**config.mk**
```make
export PLATFORM = ihp-sg13g2
export DESIGN_NAME = maj5_input_filter
export DESIGN_NICKNAME = d
export VERILOG_FILES = /design/src/rtl/maj5_filter_pkg.sv /design/src/rtl/generic__maj5.sv /design/src/rtl/maj5_sample_prescaler.sv /design/src/rtl/maj5_input_filter.sv
export SDC_FILE = /design/constraint.sdc
export NUM_CORES = 1
export LEC_CHECK = 0
export BUFFER_PORTS_ARGS = -buffer_cell sg13g2_buf_2
export CAP_MARGIN = 20
export CELL_PAD_IN_SITES_DETAIL_PLACEMENT = 0
export CELL_PAD_IN_SITES_GLOBAL_PLACEMENT = 1
export CORE_AREA = 20 20 83 86
export DETAILED_ROUTE_END_ITERATION = 8
export DIE_AREA = 0 0 103 106
export PLACE_DENSITY = 0.74
export RECOVER_POWER = 50
export SLEW_MARGIN = 20
export SYNTH_ARGS = -nofsm -noshare
export SYNTH_HDL_FRONTEND = slang
export SYNTH_SLANG_ARGS = --single-unit
```
**constraint.sdc**
```tcl
create_clock -name clk -period 1 [get_ports clk]
set_input_delay 0.05 -clock clk [delete_from_list [all_inputs] [get_ports clk]]
set_output_delay 0.05 -clock clk [all_outputs]
set_load 0.03 [all_outputs]
```
**src/rtl/maj5_filter_pkg.sv**
```systemverilog
// maj5_filter_pkg
//   Shared types and constants for the majority-vote input filter.
//   Contents:
//     state_t        filter sequencing state (fill history / run votes)
//     FILL_DEPTH     number of samples in the vote history
//     GLITCH_W       width of the optional glitch counter
//     is_unanimous   1 when every bit of a history word agrees
package maj5_filter_pkg;

    typedef enum logic {
        ST_FILL = 1'b0,
        ST_RUN  = 1'b1
    } state_t;

    localparam int FILL_DEPTH = 5;
    localparam int GLITCH_W   = 8;

    function automatic logic is_unanimous(input logic [FILL_DEPTH-1:0] h);
        return (h == '0) || (h == '1);
    endfunction

endpackage

```
**src/rtl/generic__maj5.sv**
```systemverilog
// generic__maj5
//   Behavioural model of the 5-input majority cell; the PDK flow maps this
//   name onto its library cell.
//   Ports:
//     A..E  in   1   vote inputs
//     Y     out  1   1 when at least three inputs are 1
module generic__maj5 (
    input  logic A,
    input  logic B,
    input  logic C,
    input  logic D,
    input  logic E,
    output logic Y
);

    logic [2:0] w_sum;

    assign w_sum = 3'(A) + 3'(B) + 3'(C) + 3'(D) + 3'(E);
    assign Y     = (w_sum >= 3'd3);

endmodule

```
**src/rtl/maj5_sample_prescaler.sv**
```systemverilog
// maj5_sample_prescaler
//   Down-counting sample prescaler: one tick every i_div+1 enabled cycles.
//   A new i_div is only picked up at the next reload.
//   Ports:
//     clk     in   1       system clock
//     rst     in   1       synchronous reset, active-high
//     i_en    in   1       count enable; while low the counter preloads i_div
//     i_div   in   DIV_W   reload value
//     o_tick  out  1       sample tick (combinational, only while enabled)
module maj5_sample_prescaler #(
    parameter int DIV_W = 4
) (
    input  logic             clk,
    input  logic             rst,
    input  logic             i_en,
    input  logic [DIV_W-1:0] i_div,
    output logic             o_tick
);

    logic [DIV_W-1:0] r_cnt;

    assign o_tick = i_en && (r_cnt == '0);

    always_ff @(posedge clk) begin
        if (rst) begin
            r_cnt <= '0;
        end else if (!i_en || o_tick) begin
            r_cnt <= i_div;
        end else begin
            r_cnt <= r_cnt - 1'b1;
        end
    end

endmodule

```
**src/rtl/maj5_input_filter.sv**
```systemverilog
// maj5_input_filter
//   Oversampling glitch filter for asynchronous pad inputs (I2C SCL/SDA).
//   din is synchronised, sampled on a prescaler tick into a 5-deep history,
//   and the 5-way majority vote is registered as dout with rise/fall pulses.
//
//   state   | meaning
//   ST_FILL | collecting 5 fresh samples; dout held, valid low
//   ST_RUN  | every sample shift is followed one clk later by a vote load
//
//   Ports:
//     clk, rst            system clock, synchronous active-high reset
//     en                  filter enable (drop returns to ST_FILL)
//     div                 prescaler reload; sample period = div+1 clks
//     din                 asynchronous raw input
//     dout, valid         filtered level and "dout is a full vote"
//     rise, fall          1-clk edge pulses on dout (not on the first vote)
//     sample_stb          1-clk pulse, history shifted this cycle
//     glitch_clr, glitch_cnt
//                         only with MAJ5_FILTER_GLITCH_CNT_EN defined:
//                         saturating count of non-unanimous vote loads
module maj5_input_filter
    import maj5_filter_pkg::*;
#(
    parameter int   DIV_W       = 4,
    parameter logic RESET_VAL   = 1'b1,
    parameter int   SYNC_STAGES = 2
) (
    input  logic             clk,
    input  logic             rst,
    input  logic             en,
    input  logic [DIV_W-1:0] div,
    input  logic             din,
    output logic             dout,
    output logic             valid,
    output logic             rise,
    output logic             fall,
    output logic             sample_stb
`ifdef MAJ5_FILTER_GLITCH_CNT_EN
    ,
    input  logic                glitch_clr,
    output logic [GLITCH_W-1:0] glitch_cnt
`endif
);

    logic [SYNC_STAGES-1:0] r_sync;
    logic [FILL_DEPTH-1:0]  r_hist;
    logic [2:0]             r_fill;
    state_t                 r_state;
    state_t                 w_state_nxt;
    logic                   r_dout;
    logic                   r_valid;
    logic                   r_rise;
    logic                   r_fall;
    logic                   r_sample_stb;
    logic                   w_tick;
    logic                   w_vote;
    logic                   w_load;
    logic                   w_sync_out;

    assign w_sync_out = r_sync[SYNC_STAGES-1];

    maj5_sample_prescaler #(
        .DIV_W (DIV_W)
    ) u_prescaler (
        .clk    (clk),
        .rst    (rst),
        .i_en   (en),
        .i_div  (div),
        .o_tick (w_tick)
    );

    generic__maj5 u_maj5 (
        .A (r_hist[0]),
        .B (r_hist[1]),
        .C (r_hist[2]),
        .D (r_hist[3]),
        .E (r_hist[4]),
        .Y (w_vote)
    );

    always_ff @(posedge clk) begin
        if (rst) begin
            r_state <= ST_FILL;
        end else begin
            r_state <= w_state_nxt;
        end
    end

    always_comb begin
        w_state_nxt = r_state;
        w_load      = 1'b0;
        case (r_state)
            ST_FILL: begin
                if (w_tick && (r_fill == 3'(FILL_DEPTH - 1))) begin
                    w_state_nxt = ST_RUN;
                end
            end
            ST_RUN: begin
                if (!en) begin
                    w_state_nxt = ST_FILL;
                end else begin
                    // vote the history one clk after it was shifted
                    w_load = r_sample_stb;
                end
            end
            default: w_state_nxt = ST_FILL;
        endcase
    end

    always_ff @(posedge clk) begin
        if (rst) begin
            r_sync       <= {SYNC_STAGES{RESET_VAL}};
            r_hist       <= {FILL_DEPTH{RESET_VAL}};
            r_fill       <= '0;
            r_dout       <= RESET_VAL;
            r_valid      <= 1'b0;
            r_rise       <= 1'b0;
            r_fall       <= 1'b0;
            r_sample_stb <= 1'b0;
        end else begin
            r_sync       <= {r_sync[SYNC_STAGES-2:0], din};
            r_sample_stb <= w_tick;
            r_rise       <= 1'b0;
            r_fall       <= 1'b0;
            if (!en) begin
                // hist and dout deliberately keep their last values
                r_fill  <= '0;
                r_valid <= 1'b0;
            end else begin
                if (w_tick) begin
                    r_hist <= {r_hist[FILL_DEPTH-2:0], w_sync_out};
                    if (r_state == ST_FILL) begin
                        r_fill <= r_fill + 3'd1;
                    end
                end
                if (w_load) begin
                    r_dout  <= w_vote;
                    r_valid <= 1'b1;
                    // first load after a fill is not an edge
                    r_rise  <= r_valid && !r_dout && w_vote;
                    r_fall  <= r_valid && r_dout && !w_vote;
                end
            end
        end
    end

    assign dout       = r_dout;
    assign valid      = r_valid;
    assign rise       = r_rise;
    assign fall       = r_fall;
    assign sample_stb = r_sample_stb;

`ifdef MAJ5_FILTER_GLITCH_CNT_EN
    logic [GLITCH_W-1:0] r_glitch_cnt;

    always_ff @(posedge clk) begin
        if (rst || glitch_clr) begin
            r_glitch_cnt <= '0;
        end else if (w_load && !is_unanimous(r_hist) && (r_glitch_cnt != '1)) begin
            r_glitch_cnt <= r_glitch_cnt + 1'b1;
        end
    end

    assign glitch_cnt = r_glitch_cnt;
`endif

endmodule

```
==> results.txt, run 1 <==
placeable core area = 3774 um^2
tap cells = 0
final setup violation count = 0
Max Cap Violations = 0
die height = 106 um
number of nets in the final layout = 148
crit-path cells = nor4_2 -> buf_2 -> nand2_2 -> mux2_1 -> or2_1
minimum hold slack = 0.02326 ns
CTS root buffer = sg13g2_buf_2
most frequent cell after synthesis = sg13g2_dfrbpq_1
final slew viol count = 0
drt first pass iters = 4
total of hold buffers inserted after clock tree synthesis = 0
RSZ-0062 raised after global routing = true
final core area utilization = 0.5462
pre-CTS worst setup slack = 0.04553 ns
detailed-route via count = 692
Cell variety after synth = 25
drc violations = 0
instance area at placement = 1998 um^2
max-fanout violation count = 0
average footprint of a synthesized cell = 18.16 um^2
synthesized-area fraction occupied by ao, oa, aoi and oai cells = 0.09989
cell with the largest stage delay on the worst path = sg13g2_dfrbpq_2
first-pass GRT wire length = 4248 um
total routing resource utilization after global routing = 0.03738
ratio of cells with drive above 1 in the final layout = 0.1377
setup tns final = 0 ns
proportion of synthesized chip area in sequential cells = 0.5739
DR WL Metal3 = 1042 um
insertion delay of the later-clocked pin in the worst-skew pair = 0.19 ns
effective utilization at floorplan = 0.4524
iteration-0 DRC count of the detailed router = 21
maximum number of pins on one net before global-route repair = 9
crit-path max FO = 6
Worst-path clk slew = 0.06 ns
number of buffers added by the clock tree synthesis step = 5
run status = completed
cell area after layout = 2061 um^2
register share of total power = 0.739
Max Fclk = 1067 MHz
IO Port Bufs = 12
worst setup margin = 0.06304 ns
instance count of the mapped netlist = 94
maximum number of buffers from clock root to sink = 2
fin crit period = 0.9370 ns
post-detailed-placement half-perimeter wirelength = 1893 um
multiplexer share of the synthesized area = 0.05313
cell area power density = 702.9 nW/um^2
total congestion overflow = 0
average wire per standard cell = 18.02 um
worst path bufs/invs = 1
Worst Setup End Kind = register
area of the mapped netlist = 1707 um^2
fraction of power consumed by combinational cells = 0.079
Synth area leaders = sg13g2_dfrbpq_1 (57%), sg13g2_mux2_1 (5.3%), sg13g2_a21oi_1 (4.3%)
TritonCTS clock tree = built
Cell Int Power = 0.001217 W
worst-margin pin slew = 0.1657 ns
Syn. warnings = 1
DRT antenna net count = 0
area share of the largest cell type after synthesis = 0.5739
top cells by count, synth = sg13g2_dfrbpq_1 (20), sg13g2_inv_1 (10), sg13g2_a21oi_1 (8), sg13g2_nand2b_1 (7), sg13g2_nor2_1 (7)
die footprint = 10920 um^2
x dimension of the die = 103 um
max_slew headroom = 0.9339
Setup Crit Path Kind = reg2reg
HP Class = in2reg
number of antenna violations at the first check in global routing = 0
fraction of the cycle the final worst path needs = 0.9370
area added between synthesis and finish = 20.72%
Metal2 Routed Length = 1439 um
Final Skew = 0.001667 ns
final weighted congestion in routability-driven placement = 0.4863
maximum level of the CTS H-tree = 2
CP peak stage delay = 0.20 ns
number of synthesized register bits = 20
via/cell ratio = 5.014
main combinational cell family by area after synthesis = simple AND/OR/NAND/NOR gates
xor and xnor fraction of the mapped netlist area = 0.03401
final hold viol count = 0
standard-cell row count = 16
ys flop type = sg13g2_dfrbpq_1
antenna diode count = 0
arrival time of data at the critical path endpoint = 1.02 ns
Simple-Gate Fraction of Synth Area = 0.1945
worst path required time = 1.08 ns
Metal4 wire length = 5 um
top layer reached by signal wires = Metal4
crit-path leading delay family = simple AND/OR/NAND/NOR gates
power share of the clock group = 0.182
I/O pin count = 13
switching part of the total power = 0.1601
Peak supply drop = 2.388 mV
biggest area consumer among synthesized cells = sg13g2_dfrbpq_1
static leakage power = 112.0 nW
DRT Wirelength = 2487 um
CP startpoint kind = register
clk sinks = 20
number of global-route vias before repair = 757
switching power total = 0.0002320 W
routing by layer:
| metal | track usage | up-vias |
|---|---|---|
| Metal1 | - | 401 |
| Metal2 | 0.09241 | 287 |
| Metal3 | 0.06155 | 4 |
| Metal4 | 0 | 0 |
| Metal5 | 0 | - |
power by group through the flow:
stage | combinational [W] | clock [W] | sequential (W)
4_1_cts | 0.000110 | 0.000274 | 0.00107
3_3_place_gp | 0.000108 | 0 | 0.00109
3_5_place_dp | 0.000109 | 0 | 0.00109
2_1_floorplan | 0.0000715 | 0 | 0.00109
5_1_grt | 0.000128 | 0.000306 | 0.00107
6_report | 0.000114 | 0.000264 | 0.00107
metrics by stage:
step | std cells | total power, W
floorplan | 113 | 0.001161
global placement | 131 | 0.001194
detailed placement | 131 | 0.001195
CTS | 136 | 0.001453
global route | 138 | 0.001504
finish | 138 | 0.001449
registers in the layout (all words and copies together), names as in the netlist:
name,count
valid,1
sample_stb,1
rise,1
r_sync,2
r_hist,5
fall,1
r_fill,3
r_state,1
u_prescaler.r_cnt,4
dout,1
layout by cell type, fill, tap and decap left out, types with 3 or more instances in the layout:
master	netlist	layout
sg13g2_inv_1	10	10
sg13g2_o21ai_1	6	6
sg13g2_nand2b_1	7	7
sg13g2_nor2_1	7	7
sg13g2_buf_1	2	13
sg13g2_a21oi_1	8	8
sg13g2_buf_2	0	14
sg13g2_or2_1	4	4
sg13g2_nand3_1	4	4
sg13g2_tiehi	1	20
sg13g2_a221oi_1	3	3
sg13g2_dfrbpq_1	20	19
sg13g2_mux2_1	5	5
worst register-to-register path: cells and delay by family (launching register included):
| kind | cells | stage delay, ns |
|---|---|---|
| mux | 1 | 0.15 |
| simple gates | 3 | 0.37 |
| buf+inv | 1 | 0.12 |
| flops | 1 | 0.20 |
area by class of cell:
class / instances / area, um^2
clock buffer: 5 / 45.36
fill: 228 / 1713
inverter: 10 / 54.43
multi-input combinational: 61 / 658.6
sequential: 20 / 981.6
tie: 20 / 145.2
timing repair buffer: 22 / 176.0
timing repair:
item | CTS | global route
gates resized for setup | 0 | 3
setup buffers | 0 | 2
endpoints found under the setup margin | 0 | 10
cell families (layout without fill, tap and decap cells):
kind of cell | after synthesis | in the layout
simple gates | 35 | 35
flops | 20 | 20
compound gates | 17 | 17
buf+inv | 12 | 37
mux | 5 | 5
xor+xnor | 4 | 4
other cells | 1 | 20
path summary, 6_finish.rpt:
path | slack (ns) | cells after the start | startpoint | to
hold / removal | 0.02 | 2 | din | r_sync[0]$_SDFF_PP1_
hold reg to reg | 0.30 | 1 | r_sync[0]$_SDFF_PP1_ | r_sync[1]$_SDFF_PP1_
setup reg to reg | 0.06 | 5 | u_prescaler.r_cnt[1]$_SDFF_PP0_ | r_hist[0]$_SDFFE_PP1P_
setup / recovery | 0.06 | 5 | u_prescaler.r_cnt[1]$_SDFF_PP0_ | r_hist[0]$_SDFFE_PP1P_
Power figures use the tool's default switching activity.
==> run 2: changes to the inputs <==
--- a/config.mk
+++ b/config.mk
@@ -5,7 +5,7 @@
 export SDC_FILE = /design/constraint.sdc
 export NUM_CORES = 1
 export LEC_CHECK = 0
-export BUFFER_PORTS_ARGS = -buffer_cell sg13g2_buf_2
+export BUFFER_PORTS_ARGS = -buffer_cell sg13g2_buf_4
 export CAP_MARGIN = 20
 export CELL_PAD_IN_SITES_DETAIL_PLACEMENT = 0
 export CELL_PAD_IN_SITES_GLOBAL_PLACEMENT = 1
==> run 2 against run 1 <==
  * Sequential power about the same
  * Fmax fell by 2.4%
  * Register-to-register slack worse by 0.02 ns
  * Non-clock buffer count unchanged
  * Combinational power increased by 8%
  * Core utilization is 0.82 points higher
  * Global-route usage down 0.16 points
  * Clock skew increased by 0.0017 ns
  * Die area did not move
  * Setup slack worse by 0.023 ns
  * Worst hold slack better by 0.019 ns
  * Largest cell class unchanged
  * Via count grew 0.43%
==> results.txt, run 2 (synthesis results as in run 1) <==
run status = completed
crit-path leading delay family = simple AND/OR/NAND/NOR gates
worst path bufs/invs = 1
leading cell types in the layout, fill and taps excluded = sg13g2_tiehi (20), sg13g2_dfrbpq_1 (19), sg13g2_buf_1 (13)
maximum number of pins on one net before global-route repair = 9
max_slew headroom = 0.9118
TritonCTS clock tree = built
worst-margin pin slew = 0.2213 ns
max-fanout violation count = 0
via/cell ratio = 5.036
x dimension of the die = 103 um
DRT Wirelength = 2538 um
Largest Register = r_hist
Final Skew = 0.003408 ns
area added between synthesis and finish = 22.53%
flop2flop setup slack = 0.04 ns
crit-path max FO = 6
fin crit period = 0.9598 ns
number of nets in the final layout = 148
setup tns final = 0 ns
flip-flop count of the largest register, all copies and words added = 5
iteration-0 DRC count of the detailed router = 17
Max Fclk = 1042 MHz
total routing resource utilization after global routing = 0.03574
placeable core area = 3774 um^2
total of hold buffers inserted after clock tree synthesis = 0
I/O pin count = 13
IO Port Bufs = 12
number of cell instances on the worst register-to-register path = 5
drt first pass iters = 4
tap cells = 0
DRT antenna net count = 0
number of buffers added by the clock tree synthesis step = 5
total congestion overflow = 0
worst path required time = 1.07 ns
Worst Setup End Kind = register
post-detailed-placement half-perimeter wirelength = 2014 um
fraction of the cycle the final worst path needs = 0.9598
total of fill cells in the finished design = 220
R2R Path Start = u_prescaler.r_cnt[1]$_SDFF_PP0_
Placed Cells = 131
cell with the largest stage delay on the worst path = sg13g2_dfrbpq_2
hold-critical path endpoint = r_sync[0]$_SDFF_PP1_
Peak supply drop = 9.632 mV
HP Class = in2reg
Setup Crit Path Kind = reg2reg
maximum number of buffers from clock root to sink = 2
average wire per standard cell = 18.39 um
antenna diode count = 0
detailed-route via count = 695
arrival time of data at the critical path endpoint = 1.03 ns
CTS root buffer = sg13g2_buf_2
ratio of cells with drive above 1 in the final layout = 0.1304
CP peak stage delay = 0.20 ns
clk sinks = 20
final setup violation count = 0
area of the multi-input gates = 651.4 um^2
leading registers by flop count = r_hist (5), u_prescaler.r_cnt (4), r_fill (3)
most common library cell in the layout ignoring fill and taps = sg13g2_tiehi
cell area power density = 692.8 nW/um^2
effective utilization at floorplan = 0.4524
number of antenna violations at the first check in global routing = 0
crit-path cells = nor4_2 -> buf_2 -> nand2_2 -> mux2_1 -> or2_1
startpoint of the tightest hold check path = din
RSZ-0062 raised after global routing = true
Max Cap Violations = 0
Hold Path Depth = 2
number of global-route vias before repair = 718
final slew viol count = 0
drc violations = 0
insertion delay of the later-clocked pin in the worst-skew pair = 0.18 ns
static leakage power = 113.0 nW
final weighted congestion in routability-driven placement = 0.4883
die height = 106 um
R2R Path End = r_hist[0]$_SDFFE_PP1P_
Final Power = 0.001449 W
Seq. cell area = 981.6 um^2
standard-cell row count = 16
maximum level of the CTS H-tree = 2
die footprint = 10920 um^2
Worst-path clk slew = 0.06 ns
first-pass GRT wire length = 4168 um
final hold viol count = 0
CP startpoint kind = register
Layout Cells excl Fill = 138
-- run 2: cell count changes in the layout (fill, tap and decap cells not counted) --
cell,change
sg13g2_nor3_2,-1
sg13g2_buf_4,+7
sg13g2_buf_2,-7
sg13g2_nor3_1,+1
-- run 2: metal layers --
metal,up-vias,global-route usage,routed length (um)
Metal5,-,0,0
Metal4,0,0,49
Metal3,8,0.05267,1032
Metal2,283,0.09701,1455
Metal1,404,-,-
-- run 2: how the worst max path moves through the flow --
stage                                         start                endpoint  cells past startpoint
floorplan           u_prescaler.r_cnt[0]$_SDFF_PP0_  r_fill[2]$_SDFFE_PP0P_                      4
global placement    u_prescaler.r_cnt[3]$_SDFF_PP0_  r_hist[0]$_SDFFE_PP1P_                      5
detailed placement  u_prescaler.r_cnt[3]$_SDFF_PP0_  r_hist[0]$_SDFFE_PP1P_                      5
CTS                 u_prescaler.r_cnt[3]$_SDFF_PP0_  r_hist[0]$_SDFFE_PP1P_                      5
global route        u_prescaler.r_cnt[1]$_SDFF_PP0_  r_hist[0]$_SDFFE_PP1P_                      5
finish              u_prescaler.r_cnt[1]$_SDFF_PP0_  r_hist[0]$_SDFFE_PP1P_                      5
-- run 2: stage by stage --
stage          hold WS, ns  setup slack, ns  instance area, um^2  utilization
6_report           0.04253          0.04020                 2092       0.5543
2_1_floorplan       0.1552          0.04400                 1845            -
5_1_grt            0.01960         -0.03549                 2092       0.5543
3_3_place_gp        0.2258          0.06876                 2063       0.5466
4_1_cts            0.03319         0.009046                 2108       0.5587
3_5_place_dp        0.2335          0.02973                 2063       0.5466
-- run 2: layout make-up --
type                            count  share of cell area
Timing Repair Buffer               22              0.1023
Tie cell                           20             0.06938
Sequential cell                    20              0.4692
Multi-Input combinational cell     61              0.3114
Inverter                           10             0.02602
Clock buffer                        5             0.02168
-- run 2: timing repair --
item / CTS / global route
hold endpoints to repair: 0 / 0
endpoints found under the setup margin: 0 / 9
setup buffers: 0 / 2
gates resized for setup: 0 / 2
-- run 2: power by group --
part | switching, W | internal [W] | total (W)
clock | 0.000156 | 0.0000994 | 0.000256
combinational | 0.0000621 | 0.0000608 | 0.000123
sequential | 0.00000908 | 0.00106 | 0.00107
total | 0.000227 | 0.00122 | 0.00145
==> run 3: changes to the inputs <==
--- a/config.mk
+++ b/config.mk
@@ -5,14 +5,14 @@
 export SDC_FILE = /design/constraint.sdc
 export NUM_CORES = 1
 export LEC_CHECK = 0
-export BUFFER_PORTS_ARGS = -buffer_cell sg13g2_buf_4
 export CAP_MARGIN = 20
 export CELL_PAD_IN_SITES_DETAIL_PLACEMENT = 0
 export CELL_PAD_IN_SITES_GLOBAL_PLACEMENT = 1
 export CORE_AREA = 20 20 83 86
 export DETAILED_ROUTE_END_ITERATION = 8
 export DIE_AREA = 0 0 103 106
-export PLACE_DENSITY = 0.74
+export DONT_BUFFER_PORTS = 1
+export PLACE_DENSITY = 0.69
 export RECOVER_POWER = 50
 export SLEW_MARGIN = 20
 export SYNTH_ARGS = -nofsm -noshare
==> run 3 against run 2 <==
  * Cell count fell by 0.72%
  * Highest routed layer unchanged
  * Critical path type unchanged
  * Fmax fell by 2.1%
  * First-iteration DRC count rose by 76%
  * Largest cell class unchanged
==> results.txt, run 3 (synthesis results as in run 1) <==
pre-CTS worst setup slack = 0.01354 ns
number of antenna violations at the first check in global routing = 0
switching part of the total power = 0.1577
number of buffers added by the clock tree synthesis step = 5
Worst Setup End Kind = register
Peak supply drop = 4.642 mV
area added between synthesis and finish = 24.23%
cell with the largest stage delay on the worst path = sg13g2_dfrbpq_2
I/O pin count = 13
fraction of the cycle the final worst path needs = 0.9808
worst-margin pin slew = 0.2095 ns
Max Cap Violations = 0
fraction of power consumed by combinational cells = 0.091
leading cell types in the layout, fill and taps excluded = sg13g2_tiehi (20), sg13g2_dfrbpq_1 (18), sg13g2_buf_1 (11)
final core area utilization = 0.5620
Worst-path clk slew = 0.06 ns
final slew viol count = 0
drc violations = 0
cell area power density = 690.4 nW/um^2
clk sinks = 20
detailed-route via count = 718
Setup Crit Path Kind = reg2reg
Cell Int Power = 0.001233 W
number of nets in the final layout = 147
instance area at placement = 1882 um^2
power share of the clock group = 0.178
average wire per standard cell = 19.64 um
antenna diode count = 0
tap cells = 0
worst path required time = 1.06 ns
insertion delay of the later-clocked pin in the worst-skew pair = 0.19 ns
fin crit period = 0.9808 ns
final weighted congestion in routability-driven placement = 0.4878
first-pass GRT wire length = 4262 um
Largest Register = r_hist
final hold viol count = 0
DRT antenna net count = 0
maximum number of pins on one net before global-route repair = 16
total routing resource utilization after global routing = 0.03680
switching power total = 0.0002309 W
RSZ-0062 raised after global routing = true
drt first pass iters = 4
final setup violation count = 0
CP peak stage delay = 0.20 ns
post-detailed-placement half-perimeter wirelength = 1869 um
number of global-route vias before repair = 720
DRT Wirelength = 2690 um
most common library cell in the layout ignoring fill and taps = sg13g2_tiehi
Max Fclk = 1020 MHz
effective utilization at floorplan = 0.4524
x dimension of the die = 103 um
HP Class = in2reg
standard-cell row count = 16
ratio of cells with drive above 1 in the final layout = 0.08029
register share of total power = 0.732
maximum level of the CTS H-tree = 2
arrival time of data at the critical path endpoint = 1.04 ns
total congestion overflow = 0
max_slew headroom = 0.9165
CTS root buffer = sg13g2_buf_2
IO Port Bufs = 0
run status = completed
die height = 106 um
worst setup margin = 0.01915 ns
Final Skew = 0.007667 ns
cell area after layout = 2121 um^2
leading registers by flop count = r_hist (5), u_prescaler.r_cnt (4), r_fill (3)
iteration-0 DRC count of the detailed router = 30
crit-path cells = nor4_2 -> nand4_1 -> buf_1 -> xnor2_1 -> nor2_1
via/cell ratio = 5.241
crit-path max FO = 3
placeable core area = 3774 um^2
CP startpoint kind = register
TritonCTS clock tree = built
max-fanout violation count = 0
static leakage power = 111.3 nW
maximum number of buffers from clock root to sink = 2
flip-flop count of the largest register, all copies and words added = 5
die footprint = 10920 um^2
-- run 3: changes by cell type in the layout (fill, tap and decap cells not counted), sizes merged --
cell | before | now
buf | 27 | 17
dlygate4sd3 | 0 | 9
-- run 3: what timing repair did --
action / 4_1_cts / 5_1_grt
hold buffers: 8 / 1
hold endpoints to repair: 15 / 1
setup buffers: 2 / 1
resized for setup: 0 / 2
pin swaps: 2 / 6
endpoints found under the setup margin: 2 / 6
-- run 3: stage by stage --
| step | power (W) | setup TNS (ns) | hold WS [ns] | instances |
|---|---|---|---|---|
| floorplan | 0.001161 | 0 | 0.1552 | 113 |
| global placement | 0.001176 | 0 | 0.1125 | 118 |
| detailed placement | 0.001178 | 0 | 0.1107 | 118 |
| CTS | 0.001472 | 0 | 0.002064 | 133 |
| global route | 0.001523 | -0.1609 | 0.002863 | 137 |
| finish | 0.001464 | 0 | 0.02700 | 137 |
-- run 3: final timing paths --
kind | cells past startpoint | slack, ns | to | startpoint
worst max-delay path | 5 | 0.02 | r_fill[1]$_SDFFE_PP0P_ | u_prescaler.r_cnt[2]$_SDFF_PP0_
worst min-delay path | 3 | 0.03 | r_state$_SDFF_PP0_ | en
worst max register to register | 5 | 0.02 | r_fill[1]$_SDFFE_PP0P_ | u_prescaler.r_cnt[2]$_SDFF_PP0_
worst min register to register | 1 | 0.30 | r_sync[1]$_SDFF_PP1_ | r_sync[0]$_SDFF_PP1_
-- run 3: area by class of cell --
type	count	area (um^2)
fillers	218	1653
clock buffers	5	45.36
repair buffers	21	241.3
flip-flops and latches	20	983.4
multi-input cells	61	651.4
inverters	10	54.43
tie cells	20	145.2
-- run 3: metal layers --
metal,vias to the layer above,routed length [um],global-route usage
Metal5,-,0,0
Metal3,6,1099,0.05596
Metal4,0,40,0
Metal1,403,-,-
Metal2,309,1550,0.09747
-- run 3: worst max-delay path: cells and delay by family (launching register included) --
family	cells	cell delay [ns]
xor+xnor	1	0.09
buf+inv	1	0.11
flops	1	0.20
simple gates	3	0.45
-- run 3: power groups by stage --
stage | Combinational (W) | Sequential (W) | Clock, W
2_1_floorplan | 0.0000715 | 0.00109 | 0
3_3_place_gp | 0.0000913 | 0.00108 | 0
3_5_place_dp | 0.0000917 | 0.00109 | 0
4_1_cts | 0.000123 | 0.00107 | 0.000280
5_1_grt | 0.000147 | 0.00107 | 0.000306
6_report | 0.000133 | 0.00107 | 0.000260
